This design was run with a modified .lib file in place of the original IHP SG13G2 PDK's. Gate delays, capacitances and power were changed (see the excerpt below), so these are not the results of the original IHP SG13G2. The PDK's .lef, .gds and wire RC files are unchanged.

$ cat config.mk
export PLATFORM = ihp-sg13g2
export DESIGN_NAME = half_duplex_fifo_bridge_flat
export DESIGN_NICKNAME = d
export VERILOG_FILES = /design/src/rtl/half_duplex_fifo_bridge_if.sv /design/src/rtl/half_duplex_fifo_bridge.sv /design/src/flat_wrapper.sv
export SDC_FILE = /design/constraint.sdc
export NUM_CORES = 1
export LEC_CHECK = 0
export ABC_AREA = 1
export CAP_MARGIN = 30
export CORE_MARGIN = 24
export CORE_UTILIZATION = 56
export CTS_BUF_LIST = sg13g2_buf_4 sg13g2_buf_8 sg13g2_buf_16
export CTS_CLUSTER_DIAMETER = 80
export DETAILED_ROUTE_END_ITERATION = 7
export DONT_BUFFER_PORTS = 1
export LIB_FILES = /design/modified/sg13g2_stdcell_typ_1p20V_25C.lib
export PLACE_DENSITY_LB_ADDON = 0.1
export SYNTH_ARGS = -nofsm -noshare
export SYNTH_HDL_FRONTEND = slang
export SYNTH_SLANG_ARGS = --single-unit
$ cat constraint.sdc
create_clock -name clk -period 1 [get_ports clk]
set_input_delay 0.15 -clock clk [delete_from_list [all_inputs] [get_ports clk]]
set_output_delay 0.15 -clock clk [all_outputs]
set_load 0.02 [all_outputs]
$ cat src/rtl/half_duplex_fifo_bridge_if.sv
// Signal bundle between the FIFO bridge and its surroundings (host FIFO ports plus the ISO7816 UART).
// The slave modport is the bridge's view; master is the host/UART side.
interface half_duplex_fifo_bridge_if #(
  parameter int GUARD_WIDTH = 16
);
  // Host tx port: hostTxWrite is a push strobe, accepted only while hostTxFull=0.
  // Host rx port: first-word fall-through; hostRxRead pops the head, accepted only while hostRxEmpty=0.
  logic [7:0]             hostTxData;
  logic                   hostTxWrite;
  logic                   hostTxFull;
  logic [7:0]             hostRxData;
  logic                   hostRxFrameError;
  logic                   hostRxRead;
  logic                   hostRxEmpty;
  logic [GUARD_WIDTH-1:0] guardCycles;
  logic                   clearErrors;
  logic                   rxDropped;
  logic                   uartOverrun;
  logic                   txBusy;

  // UART side
  logic [7:0]             txData;
  logic                   startTx;
  logic                   ackFlags;
  logic                   txFull;
  logic                   txRun;
  logic                   rxRun;
  logic                   rxStartBit;
  logic                   endOfRx;
  logic                   dataOutReadyFlag;
  logic                   frameErrorFlag;
  logic                   overrunErrorFlag;
  logic [7:0]             rxData;

  // State machine observation
  logic [1:0]             txStateDbg;
  logic [1:0]             rxStateDbg;

  modport slave (
    input  hostTxData, hostTxWrite, hostRxRead, guardCycles, clearErrors,
    input  txFull, txRun, rxRun, rxStartBit, endOfRx,
    input  dataOutReadyFlag, frameErrorFlag, overrunErrorFlag, rxData,
    output hostTxFull, hostRxData, hostRxFrameError, hostRxEmpty,
    output rxDropped, uartOverrun, txBusy,
    output txData, startTx, ackFlags,
    output txStateDbg, rxStateDbg
  );

  modport master (
    output hostTxData, hostTxWrite, hostRxRead, guardCycles, clearErrors,
    output txFull, txRun, rxRun, rxStartBit, endOfRx,
    output dataOutReadyFlag, frameErrorFlag, overrunErrorFlag, rxData,
    input  hostTxFull, hostRxData, hostRxFrameError, hostRxEmpty,
    input  rxDropped, uartOverrun, txBusy,
    input  txData, startTx, ackFlags,
    input  txStateDbg, rxStateDbg
  );
endinterface

$ cat src/rtl/half_duplex_fifo_bridge.sv
// Tx/rx FIFO front end for the half-duplex ISO7816 UART: launches buffered bytes with a guard
// time, never while a reception is active, and drains received bytes with automatic flag acks.
module half_duplex_fifo_bridge #(
  parameter int FIFO_DEPTH_LOG2 = 2,
  parameter int GUARD_WIDTH     = 16
) (
  input  logic                       clk,
  input  logic                       nReset,
  half_duplex_fifo_bridge_if.slave   bus
);
  localparam int DEPTH = 1 << FIFO_DEPTH_LOG2;
  localparam int PW    = FIFO_DEPTH_LOG2 + 1;

  typedef enum logic [1:0] {TX_IDLE, TX_LOAD, TX_WAIT, TX_GUARD} txState_e;
  typedef enum logic [1:0] {RX_IDLE, RX_ACK, RX_WAIT} rxState_e;

  // ---------------- tx FIFO ----------------
  logic [7:0]    txMem [DEPTH];
  logic [PW-1:0] txWrPtr, txRdPtr;
  logic          txEmpty, txFifoFull, txPush, txPop;

  assign txEmpty    = (txWrPtr == txRdPtr);
  assign txFifoFull = (txWrPtr[PW-1] != txRdPtr[PW-1]) &&
                      (txWrPtr[PW-2:0] == txRdPtr[PW-2:0]);
  assign txPush     = bus.hostTxWrite && !txFifoFull;

  always_ff @(posedge clk) begin
    if (!nReset) begin
      txWrPtr <= '0;
      txRdPtr <= '0;
      for (int i = 0; i < DEPTH; i++) txMem[i] <= '0;
    end else begin
      if (txPush) begin
        txMem[txWrPtr[PW-2:0]] <= bus.hostTxData;
        txWrPtr <= txWrPtr + PW'(1);
      end
      if (txPop) txRdPtr <= txRdPtr + PW'(1);
    end
  end

  // ---------------- tx state machine ----------------
  txState_e               txState, txStateNext;
  logic [GUARD_WIDTH-1:0] guardCnt, guardCntNext;

  always_ff @(posedge clk) begin
    if (!nReset) begin
      txState  <= TX_IDLE;
      guardCnt <= '0;
    end else begin
      txState  <= txStateNext;
      guardCnt <= guardCntNext;
    end
  end

  always_comb begin
    txStateNext  = txState;
    guardCntNext = guardCnt;
    txPop        = 1'b0;
    case (txState)
      TX_IDLE: begin
        if (!txEmpty && !bus.rxStartBit && !bus.rxRun) txStateNext = TX_LOAD;
      end
      TX_LOAD: begin
        // The UART refuses the load while a reception starts, so the byte stays queued.
        if (bus.txFull) begin
          txPop       = 1'b1;
          txStateNext = TX_WAIT;
        end
      end
      TX_WAIT: begin
        if (!bus.txRun && !bus.txFull) begin
          if (bus.guardCycles == '0) begin
            txStateNext = TX_IDLE;
          end else begin
            txStateNext  = TX_GUARD;
            guardCntNext = bus.guardCycles;
          end
        end
      end
      TX_GUARD: begin
        if (guardCnt == GUARD_WIDTH'(1)) txStateNext = TX_IDLE;
        else                             guardCntNext = guardCnt - GUARD_WIDTH'(1);
      end
      default: txStateNext = TX_IDLE;
    endcase
  end

  assign bus.startTx    = (txState == TX_LOAD);
  assign bus.txData     = txMem[txRdPtr[PW-2:0]];
  assign bus.hostTxFull = txFifoFull;
  assign bus.txBusy     = (txState != TX_IDLE) || !txEmpty;
  assign bus.txStateDbg = txState;

  // ---------------- rx FIFO ----------------
  logic [8:0]    rxMem [DEPTH];
  logic [PW-1:0] rxWrPtr, rxRdPtr;
  logic          rxEmpty, rxFifoFull, rxPush, rxPop, rxEvent, rxRoom, rxDrop;

  assign rxEmpty    = (rxWrPtr == rxRdPtr);
  assign rxFifoFull = (rxWrPtr[PW-1] != rxRdPtr[PW-1]) &&
                      (rxWrPtr[PW-2:0] == rxRdPtr[PW-2:0]);
  assign rxPop      = bus.hostRxRead && !rxEmpty;
  // A host pop in the same cycle frees the slot the new byte needs.
  assign rxRoom     = !rxFifoFull || rxPop;
  assign rxPush     = rxEvent && rxRoom;
  assign rxDrop     = rxEvent && !rxRoom;

  always_ff @(posedge clk) begin
    if (!nReset) begin
      rxWrPtr <= '0;
      rxRdPtr <= '0;
      for (int i = 0; i < DEPTH; i++) rxMem[i] <= '0;
    end else begin
      if (rxPush) begin
        rxMem[rxWrPtr[PW-2:0]] <= {bus.frameErrorFlag, bus.rxData};
        rxWrPtr <= rxWrPtr + PW'(1);
      end
      if (rxPop) rxRdPtr <= rxRdPtr + PW'(1);
    end
  end

  // ---------------- rx state machine ----------------
  rxState_e rxState, rxStateNext;

  always_ff @(posedge clk) begin
    if (!nReset) rxState <= RX_IDLE;
    else         rxState <= rxStateNext;
  end

  always_comb begin
    rxStateNext = rxState;
    rxEvent     = 1'b0;
    case (rxState)
      RX_IDLE: begin
        // A bad stop bit raises frameErrorFlag alone; it is still stored and acknowledged.
        if (bus.dataOutReadyFlag || bus.frameErrorFlag) begin
          rxEvent     = 1'b1;
          rxStateNext = RX_ACK;
        end
      end
      RX_ACK:  rxStateNext = RX_WAIT;
      RX_WAIT: rxStateNext = RX_IDLE;
      default: rxStateNext = RX_IDLE;
    endcase
  end

  assign bus.ackFlags         = (rxState == RX_ACK);
  assign bus.hostRxData       = rxMem[rxRdPtr[PW-2:0]][7:0];
  assign bus.hostRxFrameError = rxMem[rxRdPtr[PW-2:0]][8];
  assign bus.hostRxEmpty      = rxEmpty;
  assign bus.rxStateDbg       = rxState;

  // ---------------- sticky error flags (set beats clear) ----------------
  logic rxDroppedQ, uartOverrunQ;

  always_ff @(posedge clk) begin
    if (!nReset) begin
      rxDroppedQ   <= 1'b0;
      uartOverrunQ <= 1'b0;
    end else begin
      if (rxDrop)                rxDroppedQ <= 1'b1;
      else if (bus.clearErrors)  rxDroppedQ <= 1'b0;
      if (bus.overrunErrorFlag)  uartOverrunQ <= 1'b1;
      else if (bus.clearErrors)  uartOverrunQ <= 1'b0;
    end
  end

  assign bus.rxDropped   = rxDroppedQ;
  assign bus.uartOverrun = uartOverrunQ;

  logic unusedInputs;
  assign unusedInputs = bus.endOfRx;
endmodule
$ cat src/flat_wrapper.sv
// flat-port wrapper written by rule: the top's interface ports become plain ports
module half_duplex_fifo_bridge_flat 
#(
  parameter int FIFO_DEPTH_LOG2 = 2,
  parameter int GUARD_WIDTH     = 16
)
  (clk, nReset, bus_hostTxData, bus_hostTxWrite, bus_hostRxRead, bus_guardCycles, bus_clearErrors, bus_txFull, bus_txRun, bus_rxRun, bus_rxStartBit, bus_endOfRx, bus_dataOutReadyFlag, bus_frameErrorFlag, bus_overrunErrorFlag, bus_rxData, bus_hostTxFull, bus_hostRxData, bus_hostRxFrameError, bus_hostRxEmpty, bus_rxDropped, bus_uartOverrun, bus_txBusy, bus_txData, bus_startTx, bus_ackFlags, bus_txStateDbg, bus_rxStateDbg);
  half_duplex_fifo_bridge_if #(.GUARD_WIDTH(GUARD_WIDTH)) bus_i ();
  input  logic clk;
  input  logic nReset;
  input wire logic [$bits(bus_i.hostTxData)-1:0] bus_hostTxData;
  input wire logic [$bits(bus_i.hostTxWrite)-1:0] bus_hostTxWrite;
  input wire logic [$bits(bus_i.hostRxRead)-1:0] bus_hostRxRead;
  input wire logic [$bits(bus_i.guardCycles)-1:0] bus_guardCycles;
  input wire logic [$bits(bus_i.clearErrors)-1:0] bus_clearErrors;
  input wire logic [$bits(bus_i.txFull)-1:0] bus_txFull;
  input wire logic [$bits(bus_i.txRun)-1:0] bus_txRun;
  input wire logic [$bits(bus_i.rxRun)-1:0] bus_rxRun;
  input wire logic [$bits(bus_i.rxStartBit)-1:0] bus_rxStartBit;
  input wire logic [$bits(bus_i.endOfRx)-1:0] bus_endOfRx;
  input wire logic [$bits(bus_i.dataOutReadyFlag)-1:0] bus_dataOutReadyFlag;
  input wire logic [$bits(bus_i.frameErrorFlag)-1:0] bus_frameErrorFlag;
  input wire logic [$bits(bus_i.overrunErrorFlag)-1:0] bus_overrunErrorFlag;
  input wire logic [$bits(bus_i.rxData)-1:0] bus_rxData;
  output wire logic [$bits(bus_i.hostTxFull)-1:0] bus_hostTxFull;
  output wire logic [$bits(bus_i.hostRxData)-1:0] bus_hostRxData;
  output wire logic [$bits(bus_i.hostRxFrameError)-1:0] bus_hostRxFrameError;
  output wire logic [$bits(bus_i.hostRxEmpty)-1:0] bus_hostRxEmpty;
  output wire logic [$bits(bus_i.rxDropped)-1:0] bus_rxDropped;
  output wire logic [$bits(bus_i.uartOverrun)-1:0] bus_uartOverrun;
  output wire logic [$bits(bus_i.txBusy)-1:0] bus_txBusy;
  output wire logic [$bits(bus_i.txData)-1:0] bus_txData;
  output wire logic [$bits(bus_i.startTx)-1:0] bus_startTx;
  output wire logic [$bits(bus_i.ackFlags)-1:0] bus_ackFlags;
  output wire logic [$bits(bus_i.txStateDbg)-1:0] bus_txStateDbg;
  output wire logic [$bits(bus_i.rxStateDbg)-1:0] bus_rxStateDbg;
  assign bus_i.hostTxData = bus_hostTxData;
  assign bus_i.hostTxWrite = bus_hostTxWrite;
  assign bus_i.hostRxRead = bus_hostRxRead;
  assign bus_i.guardCycles = bus_guardCycles;
  assign bus_i.clearErrors = bus_clearErrors;
  assign bus_i.txFull = bus_txFull;
  assign bus_i.txRun = bus_txRun;
  assign bus_i.rxRun = bus_rxRun;
  assign bus_i.rxStartBit = bus_rxStartBit;
  assign bus_i.endOfRx = bus_endOfRx;
  assign bus_i.dataOutReadyFlag = bus_dataOutReadyFlag;
  assign bus_i.frameErrorFlag = bus_frameErrorFlag;
  assign bus_i.overrunErrorFlag = bus_overrunErrorFlag;
  assign bus_i.rxData = bus_rxData;
  assign bus_hostTxFull = bus_i.hostTxFull;
  assign bus_hostRxData = bus_i.hostRxData;
  assign bus_hostRxFrameError = bus_i.hostRxFrameError;
  assign bus_hostRxEmpty = bus_i.hostRxEmpty;
  assign bus_rxDropped = bus_i.rxDropped;
  assign bus_uartOverrun = bus_i.uartOverrun;
  assign bus_txBusy = bus_i.txBusy;
  assign bus_txData = bus_i.txData;
  assign bus_startTx = bus_i.startTx;
  assign bus_ackFlags = bus_i.ackFlags;
  assign bus_txStateDbg = bus_i.txStateDbg;
  assign bus_rxStateDbg = bus_i.rxStateDbg;
  half_duplex_fifo_bridge #(.FIFO_DEPTH_LOG2(FIFO_DEPTH_LOG2), .GUARD_WIDTH(GUARD_WIDTH)) u_core (.clk(clk), .nReset(nReset), .bus(bus_i));
endmodule
$ cat ihp-sg13g2_excerpts/config.mk
# From ihp-sg13g2/config.mk (excerpt)
# A value set with ?= is a default, which the design's own settings replace.
export DONT_USE_CELLS += \
sg13g2_lgcp_1 \
sg13g2_sighold \
sg13g2_slgcp_1 \
sg13g2_dfrbp_2
export IO_PLACER_V ?= Metal2
export IO_PLACER_H ?= Metal3
export MIN_ROUTING_LAYER    ?= Metal2
export MAX_ROUTING_LAYER    ?= Metal5
$ cat ihp-sg13g2_excerpts/tech.lef
# From ihp-sg13g2/lef/sg13g2_tech.lef (excerpt)
LAYER Metal2
  TYPE ROUTING ;
  DIRECTION VERTICAL ;
  PITCH 0.48 ;
  WIDTH 0.20 ;
END Metal2
LAYER Metal3
  TYPE ROUTING ;
  DIRECTION HORIZONTAL ;
  PITCH 0.42 ;
  WIDTH 0.20 ;
END Metal3
LAYER Metal4
  TYPE ROUTING ;
  DIRECTION VERTICAL ;
  PITCH 0.48 ;
  WIDTH 0.20 ;
END Metal4
LAYER Metal5
  TYPE ROUTING ;
  DIRECTION HORIZONTAL ;
  PITCH 0.42 ;
  WIDTH 0.20 ;
END Metal5
# From ihp-sg13g2/lef/sg13g2_stdcell.lef (excerpt)
SITE CoreSite
  CLASS CORE ;
  SIZE 0.48 BY 3.78 ;
END CoreSite
$ cat ihp-sg13g2_excerpts/setRC.tcl
# From ihp-sg13g2/setRC.tcl (excerpt)
# Resistance in kohm and capacitance in pF, per um of wire. Final timing uses extracted values instead.
set_layer_rc -layer Metal2 -resistance 2.53519E-03 -capacitance 1.69121E-04
set_layer_rc -layer Metal3 -resistance 1.54329E-03 -capacitance 1.82832E-04
set_layer_rc -layer Metal4 -resistance 6.31424E-04 -capacitance 1.66454E-04
set_layer_rc -layer Metal5 -resistance 6.84051E-04 -capacitance 8.57431E-05
set_wire_rc -signal -resistance 2.07259E-03 -capacitance 1.73072E-04
set_wire_rc -clock -resistance 2.48603E-03 -capacitance 1.44812E-04
$ cat ihp-sg13g2_excerpts/modified/cells.lib
/* Modified .lib (not the original IHP SG13G2 values) */
/* Excerpt of the modified library that the flow read. Cells: for some kinds of gate, the type with
   the most total area after synthesis of the first run. Some cells of the worst setup path after
   layout of the first run are included. Some of that path's arcs have their delay table, with only
   the index points near the path's slews and loads. The other tables are samples, cut to their
   first index points. Other cells, attributes and tables are omitted. */
/* /design/modified/sg13g2_stdcell_typ_1p20V_25C.lib (modified) */
library (sg13g2_stdcell_typ_1p20V_25C) {
  delay_model : table_lookup;
  capacitive_load_unit (1,pf);
  leakage_power_unit : "1pW";
  time_unit : "1ns";
  voltage_unit : "1V";
  input_threshold_pct_fall : 50;
  input_threshold_pct_rise : 50;
  nom_voltage : 1.2;
  output_threshold_pct_fall : 50;
  output_threshold_pct_rise : 50;
  slew_lower_threshold_pct_fall : 20;
  slew_lower_threshold_pct_rise : 20;
  slew_upper_threshold_pct_fall : 80;
  slew_upper_threshold_pct_rise : 80;
  power_lut_template (POWER_7x7ds1) {
    variable_1 : input_transition_time;
    variable_2 : total_output_net_capacitance;
  }
  lu_table_template (TIMING_DELAY_7x7ds1) {
    variable_1 : input_net_transition;
    variable_2 : total_output_net_capacitance;
  }
  power_lut_template (passive_POWER_7x1ds1) {
    variable_1 : input_transition_time;
  }
  cell (sg13g2_a21oi_1) {
    area : 9.072;
    cell_leakage_power : 101.885;
    pin (Y) {
      direction : "output";
      function : "!((A1*A2)+B1)";
      internal_power () {
        related_pin : "B1";
        rise_power (POWER_7x7ds1) {
          index_1 ("0.0186, 0.0966");
          index_2 ("0.001, 0.0234, 0.039");
          values ( \
            "0.00268983, 0.00322651, 0.003177", \
            "0.00261853, 0.00292801, 0.00298562" \
          );
        }
      }
    }
    pin (A1) {
      direction : "input";
      capacitance : 0.00295364;
    }
    pin (A2) {
      direction : "input";
      capacitance : 0.0029885;
    }
    pin (B1) {
      direction : "input";
      capacitance : 0.00282072;
    }
  }
  cell (sg13g2_a21oi_2) {
    area : 14.5152;
    pin (Y) {
      direction : "output";
      function : "!((A1*A2)+B1)";
      timing () {
        related_pin : "A1";
        timing_sense : negative_unate;
        timing_type : combinational;
        cell_rise (TIMING_DELAY_7x7ds1) {
          index_1 ("0.0186, 0.0966, 0.174");
          index_2 ("0.001, 0.0468");
          values ( \
            "0.0247597, 0.103542", \
            "0.0390328, 0.122318", \
            "0.046539, 0.138052" \
          );
        }
      }
    }
    pin (A1) {
      direction : "input";
      capacitance : 0.00569678;
    }
    pin (A2) {
      direction : "input";
      capacitance : 0.00595867;
    }
    pin (B1) {
      direction : "input";
      capacitance : 0.00552731;
    }
  }
  cell (sg13g2_and2_1) {
    area : 9.072;
    cell_leakage_power : 217.424;
    pin (X) {
      direction : "output";
      function : "(A*B)";
      timing () {
        related_pin : "A";
        timing_sense : positive_unate;
        timing_type : combinational;
        cell_rise (TIMING_DELAY_7x7ds1) {
          index_1 ("0.0186, 0.0966");
          index_2 ("0.001, 0.0234, 0.039");
          values ( \
            "0.053038, 0.108066, 0.143028", \
            "0.0787898, 0.134596, 0.169498" \
          );
        }
      }
    }
    pin (A) {
      direction : "input";
      capacitance : 0.00345788;
    }
    pin (B) {
      direction : "input";
      capacitance : 0.00344912;
    }
  }
  cell (sg13g2_buf_8) {
    area : 23.5872;
    cell_leakage_power : 838.155;
    pin (X) {
      direction : "output";
      function : "A";
      timing () {
        related_pin : "A";
        timing_sense : positive_unate;
        timing_type : combinational;
        cell_rise (TIMING_DELAY_7x7ds1) {
          index_1 ("0.0186, 0.0966");
          index_2 ("0.001, 0.1872, 0.312");
          values ( \
            "0.0519595, 0.119701, 0.160498", \
            "0.087121, 0.155956, 0.196614" \
          );
        }
      }
    }
    pin (A) {
      direction : "input";
      capacitance : 0.0093367;
    }
  }
  cell (sg13g2_dfrbpq_1) {
    area : 48.9888;
    cell_leakage_power : 750.459;
    pin (Q) {
      direction : "output";
      function : "IQ";
    }
    pin (CLK) {
      direction : "input";
      capacitance : 0.00360058;
      internal_power () {
        rise_power (passive_POWER_7x1ds1) {
          index_1 ("0.0186, 0.0966, 0.174");
          values ( \
            "0.0122619, 0.0118332, 0.0118625" \
          );
        }
      }
    }
    pin (D) {
      direction : "input";
      capacitance : 0.00184551;
    }
    pin (RESET_B) {
      direction : "input";
      capacitance : 0.00661266;
    }
    ff (IQ,IQN) {
      clear : "RESET_B'";
      clocked_on : "CLK";
      next_state : "D";
    }
  }
  cell (sg13g2_dfrbpq_2) {
    area : 50.8032;
    pin (Q) {
      direction : "output";
      function : "IQ";
      timing () {
        related_pin : "CLK";
        timing_sense : non_unate;
        timing_type : rising_edge;
        cell_fall (TIMING_DELAY_7x7ds1) {
          index_1 ("0.0186, 0.0966");
          index_2 ("0.001, 0.0468");
          values ( \
            "0.143445, 0.197085", \
            "0.175761, 0.22934" \
          );
        }
      }
    }
    pin (CLK) {
      direction : "input";
      capacitance : 0.00361278;
    }
    pin (D) {
      direction : "input";
      capacitance : 0.00185026;
    }
    pin (RESET_B) {
      direction : "input";
      capacitance : 0.00666994;
    }
    ff (IQ,IQN) {
      clear : "RESET_B'";
      clocked_on : "CLK";
      next_state : "D";
    }
  }
  cell (sg13g2_inv_1) {
    area : 5.4432;
    cell_leakage_power : 99.5451;
    pin (Y) {
      direction : "output";
      function : "!(A)";
      internal_power () {
        related_pin : "A";
        rise_power (POWER_7x7ds1) {
          index_1 ("0.0186, 0.0966");
          index_2 ("0.001, 0.0234");
          values ( \
            "0.0020498, 0.00263592", \
            "0.00204919, 0.00230965" \
          );
        }
      }
    }
    pin (A) {
      direction : "input";
      capacitance : 0.0031542;
    }
  }
  cell (sg13g2_inv_2) {
    area : 7.2576;
    pin (Y) {
      direction : "output";
      function : "!(A)";
      timing () {
        related_pin : "A";
        timing_sense : negative_unate;
        timing_type : combinational;
        cell_rise (TIMING_DELAY_7x7ds1) {
          index_1 ("0.0186, 0.0966");
          index_2 ("0.001, 0.0468");
          values ( \
            "0.0105503, 0.0497382", \
            "0.0198615, 0.0747624" \
          );
        }
      }
    }
    pin (A) {
      direction : "input";
      capacitance : 0.00624237;
    }
  }
  cell (sg13g2_nand2_1) {
    area : 7.2576;
    cell_leakage_power : 64.184;
    pin (Y) {
      direction : "output";
      function : "!(A*B)";
    }
    pin (A) {
      direction : "input";
      capacitance : 0.00291479;
    }
    pin (B) {
      direction : "input";
      capacitance : 0.0030079;
    }
  }
  cell (sg13g2_nand2_2) {
    area : 10.8864;
    pin (Y) {
      direction : "output";
      function : "!(A*B)";
      timing () {
        related_pin : "A";
        timing_sense : negative_unate;
        timing_type : combinational;
        cell_fall (TIMING_DELAY_7x7ds1) {
          index_1 ("0.0186, 0.0966");
          index_2 ("0.001, 0.0468, 0.078");
          values ( \
            "0.0285918, 0.132342, 0.200835", \
            "0.0501241, 0.174982, 0.244307" \
          );
        }
      }
    }
    pin (A) {
      direction : "input";
      capacitance : 0.00564754;
    }
    pin (B) {
      direction : "input";
      capacitance : 0.00577026;
    }
  }
  cell (sg13g2_nor2_1) {
    area : 7.2576;
    cell_leakage_power : 121.898;
    pin (Y) {
      direction : "output";
      function : "!(A+B)";
    }
    pin (A) {
      direction : "input";
      capacitance : 0.00294946;
    }
    pin (B) {
      direction : "input";
      capacitance : 0.00283149;
    }
  }
  cell (sg13g2_nor2b_2) {
    area : 12.7008;
    pin (Y) {
      direction : "output";
      function : "!(A+!B_N)";
      timing () {
        related_pin : "B_N";
        timing_sense : positive_unate;
        timing_type : combinational;
        cell_rise (TIMING_DELAY_7x7ds1) {
          index_1 ("0.0186, 0.0966");
          index_2 ("0.001, 0.0468");
          values ( \
            "0.0762006, 0.207563", \
            "0.113086, 0.244563" \
          );
        }
      }
    }
    pin (A) {
      direction : "input";
      capacitance : 0.0055015;
    }
    pin (B_N) {
      direction : "input";
      capacitance : 0.00260006;
    }
  }
  cell (sg13g2_o21ai_1) {
    area : 9.072;
    cell_leakage_power : 198.825;
    pin (Y) {
      direction : "output";
      function : "!((A1+A2)*B1)";
      timing () {
        related_pin : "A1";
        timing_sense : negative_unate;
        timing_type : combinational;
        cell_rise (TIMING_DELAY_7x7ds1) {
          index_1 ("0.0186, 0.0966");
          index_2 ("0.001, 0.0234, 0.039");
          values ( \
            "0.051468, 0.172193, 0.254858", \
            "0.0734182, 0.197145, 0.280027" \
          );
        }
      }
    }
    pin (A1) {
      direction : "input";
      capacitance : 0.00468645;
    }
    pin (A2) {
      direction : "input";
      capacitance : 0.00464343;
    }
    pin (B1) {
      direction : "input";
      capacitance : 0.00446139;
    }
  }
  cell (sg13g2_or3_1) {
    area : 12.7008;
    cell_leakage_power : 179.227;
    pin (X) {
      direction : "output";
      function : "(A+B+C)";
      timing () {
        related_pin : "A";
        timing_sense : positive_unate;
        timing_type : combinational;
        cell_rise (TIMING_DELAY_7x7ds1) {
          index_1 ("0.0186, 0.0966");
          index_2 ("0.001, 0.0234, 0.039");
          values ( \
            "0.0484173, 0.0991478, 0.13193", \
            "0.0790815, 0.130108, 0.16286" \
          );
        }
      }
    }
    pin (A) {
      direction : "input";
      capacitance : 0.00238669;
    }
    pin (B) {
      direction : "input";
      capacitance : 0.00232542;
    }
    pin (C) {
      direction : "input";
      capacitance : 0.00221083;
    }
  }
  cell (sg13g2_tiehi) {
    area : 7.2576;
    cell_leakage_power : 43.5496;
    pin (L_HI) {
      direction : "output";
      function : "1";
    }
  }
  cell (sg13g2_xnor2_1) {
    area : 14.5152;
    cell_leakage_power : 173.343;
    pin (Y) {
      direction : "output";
      function : "!(A^B)";
      timing () {
        related_pin : "A";
        timing_sense : non_unate;
        timing_type : combinational;
        cell_rise (TIMING_DELAY_7x7ds1) {
          index_1 ("0.0186, 0.0966, 0.174");
          index_2 ("0.001, 0.0234, 0.039");
          values ( \
            "0.0407971, 0.139811, 0.20726", \
            "0.0614534, 0.163937, 0.231659", \
            "0.0742854, 0.184775, 0.253082" \
          );
        }
      }
    }
    pin (A) {
      direction : "input";
      capacitance : 0.00635262;
    }
    pin (B) {
      direction : "input";
      capacitance : 0.00574979;
    }
  }
}
The following results are with the modified .lib, not the original.
Word-level counts from Yosys, hierarchy flattened
Memories as Yosys holds them, arrays and structs flattened. A register that Yosys moved wholly into a read port is not among the register bits.
Index checks and enable logic that the tools add are counted.
- flip-flop bits (word level): 34
- output and inout bits: 28
- memory bits (writable): 68
- memories kept: 2
- input port bits: 45
- word-level logic and storage cells: 102
- memory list (memory ; words ; bits a word ; rd ports ; clocked after memory_dff ; wr ports ; RTL line ; source):
    u_core.rxMem ; 4 ; 9 ; 1 ; 1 ; 4 ; half_duplex_fifo_bridge.sv:95 ; logic [8:0] rxMem [DEPTH];
    u_core.txMem ; 4 ; 8 ; 1 ; 1 ; 4 ; half_duplex_fifo_bridge.sv:18 ; logic [7:0] txMem [DEPTH];
- muxes and demuxes: 36
- reductions and logical operators: 32
- equal/unequal tests: 18
- $add $sub $neg: 5
- operator list (kind ; number):
    $mux 16 ; 3
    $pmux 16 s2 ; 1
    $mux 2 ; 12
    $eq 16x1->1 const B ; 1
    $logic_not 16->1 ; 1
    $mux 1 ; 16
    $sub 16x1->16 const B ; 1
    $add 3x1->3 const B ; 4
    $logic_and 1x1->1 ; 9
    $logic_not 1->1 ; 9
    $mux 9 ; 1
    $reduce_or 9->1 ; 1
    $mux 8 ; 1
    $ne 2x1->1 const B ; 4
    $pmux 2 s4 ; 1
    $reduce_and 4->1 ; 2
    $reduce_bool 2->1 ; 4
    $reduce_or 8->1 ; 1
    $eq 3x3->1 ; 2
    $ne 2x2->1 const B ; 3
    $eq 2x1->1 const B ; 2
    $eq 2x2->1 ; 2
    $eq 2x2->1 const B ; 2
    $logic_not 2->1 ; 2
    other kinds (3) ; 6

Depth between registers and ports, before layout
Gate-level depths: netlist of the first run.
- depth in word-level cells: 10
- depth in mapped cells: 13
- gate-level depth less buffers: 11

Worst setup path after synthesis of the first run
OpenSTA, ideal clock, no wires.
- path type: flip-flop to flip-flop
- start: reg u_core.txWrPtr[0]
- end: mem u_core.txMem[0][0]
- stages on the path, launching flop included: 12
- data arrival time: 0.919 ns
- data required time: 0.902 ns
- clock period less this slack: 1.018 ns
- slack: -0.018 ns
- path through: dfrbpq_1 > inv_1 > nand2_1 > a21oi_1 > and2_1 > nor2_2 > nand2_2 > nor3_2 > buf_8 > nor2_2 > a22oi_1 > inv_1
- RTL lines (element ; RTL line ; source):
    from (decl) ; half_duplex_fifo_bridge.sv:19 ; logic [PW-1:0] txWrPtr, txRdPtr;
    from (signal assigned) ; half_duplex_fifo_bridge.sv:35 ; txWrPtr <= txWrPtr + PW'(1);
    to (decl) ; half_duplex_fifo_bridge.sv:18 ;

Worst setup path after layout of the first run
- start: reg u_core.txRdPtr[0]
- end: out bus_txBusy
- longest elaborated chain between the ends: 3
- RTL lines (element ; RTL line ; source):
    from (decl) ; half_duplex_fifo_bridge.sv:19 ;
    from (signal assigned) ; half_duplex_fifo_bridge.sv:37 ; if (txPop) txRdPtr <= txRdPtr + PW'(1);
    $eq 3x3->1 ; half_duplex_fifo_bridge.sv:22 ; assign txEmpty = (txWrPtr == txRdPtr);
    $logic_not 1->1 ; half_duplex_fifo_bridge.sv:91 ; assign bus.txBusy = (txState != TX_IDLE) || !txEmpty;
    $logic_or 1x1->1 ; half_duplex_fifo_bridge.sv:91 ;
    to (decl) ; flat_wrapper.sv:31 ; output wire logic [$bits(bus_i.txBusy)-1:0] bus_txBusy;
No other way between the ends.

Cells and area after synthesis of the first run, for the excerpt's cell types
- instances and area (cell ; number ; area of all instances (um^2)):
    dfrbpq_1 ; 106 ; 5192.8
    a21oi_1 ; 100 ; 907.2
    inv_1 ; 128 ; 696.7
    nor2_1 ; 80 ; 580.6
    nand2_1 ; 66 ; 479.0
    buf_8 ; 6 ; 141.5
    o21ai_1 ; 14 ; 127.0
    xnor2_1 ; 4 ; 58.1
    and2_1 ; 6 ; 54.4
    a21oi_2 ; 3 ; 43.5
    nand2_2 ; 2 ; 21.8
    inv_2 ; 2 ; 14.5
    or3_1 ; 1 ; 12.7
    tiehi ; 1 ; 7.3
    other types (15) ; 154 ; 1617.7
    all cells ; 673 ; 9954.9

Cell delays on the worst setup path of the routed design of the first run
Loads are pin plus wire capacitance. Wire resistance can move a delay away from a plain table lookup.
- path type: flip-flop to output port
- clock arrival at the launching flip-flop: 0.4382 ns
- arcs (cell ; timing arc ; transitions ; input wire delay (ns) ; input transition (ns) ; fanout ; load capacitance (pF) ; arc delay (ns) ; output arrival (ns)):
    dfrbpq_2 ; CLK to Q ; rise to fall ; 0.0000 ; 0.0355 ; 3 ; 0.0193 ; 0.1717 ; 0.6099
    inv_2 ; A to Y ; fall to rise ; 0.0002 ; 0.0363 ; 2 ; 0.0162 ; 0.0268 ; 0.6370
    nand2_2 ; B to Y ; rise to fall ; 0.0002 ; 0.0247 ; 1 ; 0.0096 ; 0.0559 ; 0.6931
    a21oi_2 ; A1 to Y ; fall to rise ; 0.0001 ; 0.0412 ; 2 ; 0.0082 ; 0.0415 ; 0.7347
    nor2b_2 ; B_N to Y ; rise to rise ; 0.0001 ; 0.0357 ; 2 ; 0.0156 ; 0.1261 ; 0.8609
    nand2_2 ; A to Y ; rise to fall ; 0.0003 ; 0.0816 ; 1 ; 0.0231 ; 0.1040 ; 0.9652
- data arrival time: 0.9656 ns
- data required time: 0.8500 ns
- slack: -0.1156 ns

The following results are with the modified .lib, not the original.
==> results of run 1 <==
## state kept, by name (all words and copies together) (netlist names), named ones only
signal / count
u_core.rxRdPtr: 3
u_core.txWrPtr: 3
u_core.bus.txStateDbg: 2
u_core.rxMem: 36
u_core.rxWrPtr: 3
u_core.bus.rxStateDbg: 2
u_core.txRdPtr: 3
u_core.bus.uartOverrun: 1
u_core.txMem: 32
u_core.bus.rxDropped: 1
u_core.guardCnt: 16
## worst max-delay path: stages (launching register included)
cell and delay (ns):
dfrbpq_2 0.17, inv_2 0.03, nand2_2 0.06, a21oi_2 0.04, nor2b_2 0.13, nand2_2 0.10
## power by group through the flow
stage | logic, mW | clock network, mW | registers [mW]
after floorplan | 0.895 | 0 | 6.94
after global placement | 1.16 | 0 | 6.95
after detailed placement | 1.20 | 0 | 6.96
after CTS | 1.56 | 3.61 | 6.92
after global routing | 1.92 | 3.76 | 6.96
final | 1.77 | 3.54 | 6.95
## area by class of cell
type / count / area [µm²] / area share
clock buffer: 23 / 827 / 0.0591
inverter: 131 / 762 / 0.0544
multi-input combinational: 410 / 4190 / 0.299
sequential: 106 / 5230 / 0.373
tie: 106 / 769 / 0.0550
timing repair buffer: 160 / 2230 / 0.159
## repair_timing
action,4_1_cts,5_1_grt
setup buffers,18,18
pin swaps,45,37
hold endpoints to repair,100,0
setup endpoints to repair,53,111
gates cloned,0,0
resized for setup,114,92
hold buffers,44,0
## through the flow
| stage | cell area (µm²) | hold slack (ns) | TNS [ns] | worst slack, ns |
|---|---|---|---|---|
| after floorplan | 10700 | 0.213 | 0 | 0.00271 |
| after global placement | 11200 | 0.224 | -0.229 | -0.0231 |
| after detailed placement | 11200 | 0.224 | -0.864 | -0.0503 |
| after CTS | 13400 | 0.0120 | -2.83 | -0.130 |
| after global routing | 14000 | 0.0370 | -9.20 | -0.174 |
| final | 14000 | 0.0413 | -3.90 | -0.116 |
## per-layer routing
layer | routed length (µm) | track usage
Metal4 | 1170 | 0.00526
Metal3 | 8620 | 0.125
Metal2 | 12300 | 0.235
Metal5 | 3 | 0
## layout by cell type (no fill, tap or decap), types with 11 or more instances in the layout
cell / synthesis / layout
a21oi_1: 100 / 78
a21oi_2: 3 / 25
a22oi_1: 67 / 67
buf_1: 14 / 71
buf_16: 0 / 21
buf_4: 3 / 12
buf_8: 6 / 26
dfrbpq_1: 106 / 87
dfrbpq_2: 0 / 19
dlygate4sd3_1: 0 / 44
inv_1: 128 / 116
nand2_1: 66 / 19
nand2_2: 2 / 49
nor2_1: 80 / 58
nor2_2: 14 / 36
nor3_1: 16 / 13
nor3_2: 8 / 11
o21ai_1: 14 / 14
tiehi: 1 / 106
## logic make-up (layout without fill, tap and decap cells)
logic type             Yosys count  after routing  share of synthesized area
AND/OR/NAND/NOR                219            219                      0.183
other                            1            106                   0.000729
XOR/XNOR                         7              7                     0.0102
flip-flops                     106            106                      0.522
buffers and inverters          156            314                      0.103
AO/OA/AOI/OAI                  184            184                      0.181
## final timing paths
path	end	slack, ns	cells after the start
max	bus_txBusy	-0.12	5
min	u_core.bus.txStateDbg[1]$_SDFFE_PN0P_	0.04	6
max reg2reg	u_core.rxMem[1][6]$_SDFFCE_PN0P_	-0.10	11
min reg2reg	u_core.guardCnt[15]$_SDFFE_PN0P_	0.24	2
==> results.py, run 1 <==
metrics = {
    "cts": {
        "cts_tree": "built",
        "cts_buffers": 17,
        "cts.path.max_buffers": 2,
        "htree_num_levels": 4,
        "cts_sinks": 106,
        "clk_latency_ns": 0.45,
        "cts.clk_slew.worst_paths_ns": 0.04,
        "cts-root-buf": "buf_4",
    },
    "grt": {
        "grt_pass1_vias": 5244,
        "grt_pass1_wl_um": 34000,
        "grt_overflow": 0,
        "grt_max_degree": 17,
        "grt_antenna_before_repair": 0,
        "grt_use_total": 0.0880,
    },
    "floorplan": {
        "rows": 34,
        "n_tap_cell": 0,
        "io_pins": 73,
        "dieArea_um2": 32900,
        "die_h_um": 181,
        "start_util": 0.583,
        "die_w_um": 181,
        "core_area_um2": 17100,
    },
    "sta": {
        "tightestPinTransition_ns": 0.328,
        "rsz0062_at_grt": "true",
        "layout_min_cycle_time_ns": 1.12,
        "setup_viol": 69,
        "setup_ws_ns": -0.116,
        "clock_skew_ns": 0.00988,
        "finalCritPeriodShare": 1.12,
        "slew_headroom": 0.869,
        "timing.fmax_mhz": 896,
        "drv_fanout": 1,
        "hold_viol_final": 0,
        "report.final.slew_viol_count": 0,
    },
    "place": {
        "globalplace.congestion": 0.504,
        "io_buffers": 0,
        "hpwl_um": 14500,
        "dp.cells": 835,
    },
    "power": {
        "p_sw_frac": 0.211,
        "clkPwrFrac": 0.289,
        "power.total_mw": 12.3,
        "seqPwrFrac": 0.567,
        "p_sw_mw": 2.59,
        "ir_drop_mv": 12.8,
        "power_leakage_nw": 338,
        "combPwrFrac": 0.144,
        "internal_power_mw": 9.67,
        "pwr_density_cell_nw_per_um2": 876,
    },
    "yosys": {
        "synth_top_area_frac": 0.522,
        "synthTopCellsByCount": "128 x inv_1, 106 x dfrbpq_1, 100 x a21oi_1",
        "ys_warn_count": 1,
        "synth_ff_type": "dfrbpq_1",
        "ys_types": 29,
        "syn_avg_cell_area_um2": 14.8,
        "synth-seq-area-share": 0.522,
        "synth_top_cell_by_area": "dfrbpq_1",
        "syn_inst": 673,
        "synth_top_cells_by_area": "dfrbpq_1 52%, a21oi_1 9.1%, a22oi_1 7.3%, inv_1 7.0%, nor2_1 5.8%",
        "yosysMostFrequentCell": "inv_1",
        "ys_ff_latch": 106,
        "syn_area_um2": 9960,
    },
    "setup_path": {
        "worstSetupPathType": "reg -> out",
        "cp-end-kind": "primary output",
        "crit_required_ns": 0.85,
        "crit_start": "u_core.txRdPtr[0]$_SDFFE_PN0P_",
        "path_max_fanout": 3,
        "cp-start-kind": "flop",
        "cp.arrival_ns": 0.97,
        "reg2reg_from": "u_core.rxRdPtr[1]$_SDFFE_PN0P_",
    },
    "drt": {
        "viasPerCell": 5.66,
        "totalWireLength_um": 22100,
        "drt_iter0_drc": 271,
        "vias": 5298,
        "wl_per_cell_um": 23.6,
        "drc": 0,
        "first_pass_iters": 5,
        "antenna_left": 0,
    },
    "run_status": {
        "status": "finished with violations",
        "violations": "fanout limit, setup timing",
    },
    "layout": {
        "post-route-util": 0.819,
        "area_delta_synth_final_pct": 40.6,
        "fillers": 620,
        "stdcell_count": 936,
        "drive_above_1_share": 0.250,
        "finalNetCount": 977,
        "num_antenna_cells": 0,
    },
    "worst_hold_path": {
        "min-delay-start": "bus_guardCycles[11]",
        "hold_class": "in -> reg",
    },
    "run": {
        "max_cap_viol_count": 0,
    },
}
(Power assumes the default switching activity.)
==> run 2: changes to the inputs <==
CORE_UTILIZATION = 67   (was 56)
clock period = 1.3 ns   (was 1 ns; I/O delays follow)
The following results are with the modified .lib, not the original.
==> results.py, run 2 (synthesis results as in run 1) <==
metrics = {
    "drt": {
        "wl_per_cell_um": 24.7,
        "vias": 5225,
        "first_pass_iters": 4,
        "viasPerCell": 6.02,
        "totalWireLength_um": 21500,
        "drt_iter0_drc": 357,
        "drc": 0,
        "antenna_left": 0,
    },
    "floorplan": {
        "rows": 31,
        "n_tap_cell": 0,
        "die_h_um": 170,
        "io_pins": 73,
        "core_area_um2": 14200,
        "start_util": 0.700,
        "die_w_um": 170,
        "dieArea_um2": 28900,
    },
    "sta": {
        "hold_viol_final": 0,
        "setup_viol": 0,
        "drv_fanout": 1,
        "tightestPinTransition_ns": 0.335,
        "layout_min_cycle_time_ns": 1.24,
        "rsz0062_at_grt": "true",
        "report.final.slew_viol_count": 0,
        "setup_ws_ns": 0.0600,
        "slew_headroom": 0.866,
        "finalCritPeriodShare": 0.954,
        "timing.fmax_mhz": 806,
        "clock_skew_ns": 0.0110,
    },
    "cts": {
        "cts_sinks": 106,
        "cts_buffers": 17,
        "htree_num_levels": 4,
        "cts_tree": "built",
        "clk_latency_ns": 0.45,
        "cts.path.max_buffers": 2,
        "cts.clk_slew.worst_paths_ns": 0.04,
        "cts-root-buf": "buf_4",
    },
    "place": {
        "dp.cells": 795,
        "hpwl_um": 14600,
        "io_buffers": 0,
        "globalplace.congestion": 0.519,
        "pre_cts_ws_ns": 0.0690,
    },
    "layout": {
        "top_register": "u_core.rxMem",
        "layout_commonest_cell": "inv_1",
        "area_delta_synth_final_pct": 24.5,
        "multi_input_area_um2": 3740,
        "top_regs": "u_core.rxMem (36), u_core.txMem (32), u_core.guardCnt (16)",
        "finalNetCount": 909,
        "final_cell_mix": "127 x inv_1, 106 x tiehi, 103 x dfrbpq_1",
        "largest_reg_flops": 36,
        "seq_area_um2": 5200,
        "num_antenna_cells": 0,
        "fillers": 470,
        "stdcell_count": 868,
        "drive_above_1_share": 0.0806,
    },
    "setup_path": {
        "worstSetupPathType": "reg -> out",
        "critPathTopFamily": "compound AO/OA/AOI/OAI gates",
        "cp_slowest_stage_delay_ns": 0.21,
        "cp-start-kind": "flop",
        "cpMaxStageDelayCell": "dfrbpq_2",
        "cp-end-kind": "primary output",
        "cp_num_buf_inv": 1,
        "path_max_fanout": 8,
        "crit_required_ns": 1.11,
        "cp.arrival_ns": 1.04,
        "path_cells": "buf_1, a21oi_1, a22oi_1",
    },
    "power": {
        "power.total_mw": 9.06,
        "pwr_density_cell_nw_per_um2": 731,
        "ir_drop_mv": 12.5,
        "power_leakage_nw": 238,
    },
    "grt": {
        "grt_pass1_vias": 4984,
        "grt_max_degree": 17,
        "grt_pass1_wl_um": 33100,
        "grt_overflow": 0,
        "grt_use_total": 0.100,
        "grt_antenna_before_repair": 0,
    },
    "run": {
        "max_cap_viol_count": 0,
    },
    "worst_hold_path": {
        "hold_class": "in -> reg",
    },
    "run_status": {
        "violations": "fanout limit",
        "status": "finished with violations",
    },
}
[run 2: power by group]
part	internal (mW)	total, mW	switching (mW)
Clock	1.64	2.71	1.07
Sequential	5.21	5.34	0.130
Combinational	0.353	1.01	0.659
Total	7.20	9.06	1.86
[run 2: final timing paths]
path              cells after the start                              from  slack [ns]                                    end
hold reg to reg                       2  u_core.guardCnt[15]$_SDFFE_PN0P_        0.23       u_core.guardCnt[15]$_SDFFE_PN0P_
setup reg to reg                      9    u_core.rxWrPtr[1]$_SDFFE_PN0P_        0.06       u_core.rxMem[1][7]$_SDFFCE_PN0P_
setup / recovery                      3                              flop        0.06                      bus_hostRxData[6]
hold / removal                        6               bus_guardCycles[11]        0.07  u_core.bus.txStateDbg[0]$_SDFFE_PN0P_
[run 2: timing repair]
item                                    4_1_cts  5_1_grt
pin swaps                                     3        8
hold buffers                                 43        0
hold endpoints to repair                     96        0
endpoints found under the setup margin       12       29
setup buffers                                 0        7
gates resized for setup                       8       13
gates cloned                                  0        0
[run 2: tightest hold or removal path, delay by kind of cell]
kind,cells,cell delay [ns]
AOI/OAI and AO/OA,3,0.17
and+or+nand+nor,3,0.10
[run 2: routing by layer]
layer | vias up | GRT usage | routed length (µm)
Metal1 | 2555 | - | -
Metal3 | 264 | 0.142 | 8430
Metal4 | 6 | 0.00266 | 1390
Metal5 | - | 0 | 27
Metal2 | 2400 | 0.270 | 11600
[run 2: metrics by stage]
step | instance area [µm²] | TNS, ns | hold WS (ns) | utilization
finish | 12400 | 0 | 0.0723 | 0.871
global route | 12400 | -0.000649 | 0.0839 | 0.871
CTS | 12300 | 0 | 0.0369 | 0.862
detailed placement | 10700 | 0 | 0.224 | 0.754
global placement | 10700 | 0 | 0.222 | 0.754
floorplan | 10700 | 0 | 0.213 | -
[run 2: cell type report]
| type | instances | share of cell area |
|---|---|---|
| Sequential cell | 106 | 0.419 |
| Multi-Input combinational cell | 410 | 0.302 |
| Timing Repair Buffer | 92 | 0.0912 |
| Clock buffer | 23 | 0.0668 |
| Tie cell | 106 | 0.0621 |
| Inverter | 131 | 0.0584 |
==> run 3: changes to the inputs <==
REMOVE_ABC_BUFFERS = 1   (was unset)
The following results are with the modified .lib, not the original.
==> results.py, run 3 (synthesis results as in run 1) <==
metrics = {
    "run_status": {
        "status": "finished with violations",
        "violations": "fanout limit",
    },
    "power": {
        "ir_drop_mv": 11.2,
        "p_sw_mw": 1.83,
        "clkPwrFrac": 0.298,
        "power.total_mw": 9.04,
        "power_leakage_nw": 243,
        "seqPwrFrac": 0.590,
        "combPwrFrac": 0.112,
        "p_sw_frac": 0.202,
        "pwr_density_cell_nw_per_um2": 725,
        "internal_power_mw": 7.21,
    },
    "cts": {
        "cts_tree": "built",
        "cts_buffers": 17,
        "cts-root-buf": "buf_4",
        "htree_num_levels": 4,
        "cts_sinks": 106,
        "cts.clk_slew.worst_paths_ns": 0.03,
        "cts.path.max_buffers": 2,
        "clk_latency_ns": 0.45,
    },
    "sta": {
        "setup_ws_ns": 0.0623,
        "clock_skew_ns": 0.0112,
        "slew_headroom": 0.869,
        "layout_min_cycle_time_ns": 1.24,
        "fin_setup_tns_ns": 0,
        "drv_fanout": 1,
        "rsz0062_at_grt": "true",
        "tightestPinTransition_ns": 0.329,
        "fin_hold_ws_ns": 0.0735,
        "timing.fmax_mhz": 808,
        "setup_viol": 0,
        "finalCritPeriodShare": 0.952,
        "hold_viol_final": 0,
        "report.final.slew_viol_count": 0,
    },
    "layout": {
        "finalNetCount": 916,
        "top_regs": "u_core.rxMem (36), u_core.txMem (32), u_core.guardCnt (16)",
        "top_register": "u_core.rxMem",
        "largest_reg_flops": 36,
        "final_cell_mix": "127 x inv_1, 106 x tiehi, 104 x dfrbpq_1",
        "post-route-util": 0.876,
        "layout_commonest_cell": "inv_1",
        "num_antenna_cells": 0,
        "stdcell_count": 875,
        "stdcell_area_um2": 12500,
        "area_delta_synth_final_pct": 25.1,
        "drive_above_1_share": 0.0811,
    },
    "drt": {
        "first_pass_iters": 5,
        "drc": 0,
        "vias": 5117,
        "viasPerCell": 5.85,
        "wl_per_cell_um": 23.0,
        "antenna_left": 0,
        "totalWireLength_um": 20100,
        "drt_iter0_drc": 421,
    },
    "floorplan": {
        "dieArea_um2": 28900,
        "rows": 31,
        "die_h_um": 170,
        "n_tap_cell": 0,
        "io_pins": 73,
        "die_w_um": 170,
        "start_util": 0.700,
        "core_area_um2": 14200,
    },
    "place": {
        "hpwl_um": 14100,
        "dp.cells": 807,
        "pre_cts_ws_ns": 0.0737,
        "io_buffers": 0,
        "globalplace.congestion": 0.507,
        "place_area_um2": 10800,
    },
    "grt": {
        "grt_overflow": 0,
        "grt_max_degree": 17,
        "grt_antenna_before_repair": 0,
        "grt_use_total": 0.0972,
        "grt_pass1_wl_um": 32400,
        "grt_pass1_vias": 5034,
    },
    "setup_path": {
        "cp.arrival_ns": 1.04,
        "cp-end-kind": "primary output",
        "path_max_fanout": 4,
        "worstSetupPathType": "reg -> out",
        "crit_required_ns": 1.11,
        "cp-start-kind": "flop",
    },
    "worst_hold_path": {
        "hold_class": "in -> reg",
    },
    "run": {
        "max_cap_viol_count": 0,
    },
}
==> run 3: cell types whose count changed in the layout (fill, tap and decap cells not counted), sizes merged <==
cell	delta
buf	+6
dlygate4sd3	+1
==> run 3: cell type report <==
type | count | area [µm²]
Sequential cell | 106 | 5200
Multi-Input combinational cell | 410 | 3750
Fill cell | 427 | 1770
Timing Repair Buffer | 99 | 1190
Clock buffer | 23 | 827
Tie cell | 106 | 769
Inverter | 131 | 728
==> run 3: worst paths after layout <==
kind | start | to | slack, ns | cells after the start
min | bus_rxStartBit | u_core.bus.txStateDbg[0]$_SDFFE_PN0P_ | 0.07 | 6
max | u_core.txWrPtr[1]$_SDFFE_PN0P_ | bus_txBusy | 0.06 | 4
min reg2reg | u_core.rxMem[2][7]$_SDFFCE_PN0P_ | u_core.rxMem[2][7]$_SDFFCE_PN0P_ | 0.24 | 2
max reg2reg | u_core.txWrPtr[1]$_SDFFE_PN0P_ | u_core.txMem[2][2]$_SDFFCE_PN0P_ | 0.11 | 9
==> run 3: worst max-delay path, stage by stage (launching register included) <==
cell	delay, ns
dfrbpq_1	0.19
xor2_1	0.09
a21oi_1	0.06
nor2b_2	0.14
nand2_2	0.12
==> run 3: what timing repair did <==
action | in CTS | in global routing
endpoints found under the hold margin | 95 | 0
pin swaps | 2 | 5
gates resized for setup | 9 | 14
hold buffers | 44 | 0
setup buffers | 1 | 0
endpoints found under the setup margin | 13 | 30
==> run 3: routing by layer <==
layer	up-vias	global-route usage	wire length, µm
Metal3	262	0.134	7730
Metal1	2576	-	-
Metal4	4	0.00360	1440
Metal2	2275	0.266	11000
Metal5	-	0	6
==> run 3: power groups by stage <==
stage                     Clock, mW  Sequential, mW  Combinational, mW
after floorplan                   0            5.36              0.618
after global placement            0            5.37              0.804
after detailed placement          0            5.38              0.840
after CTS                      2.73            5.33              0.954
after global routing           2.86            5.35               1.12
final                          2.69            5.33               1.01
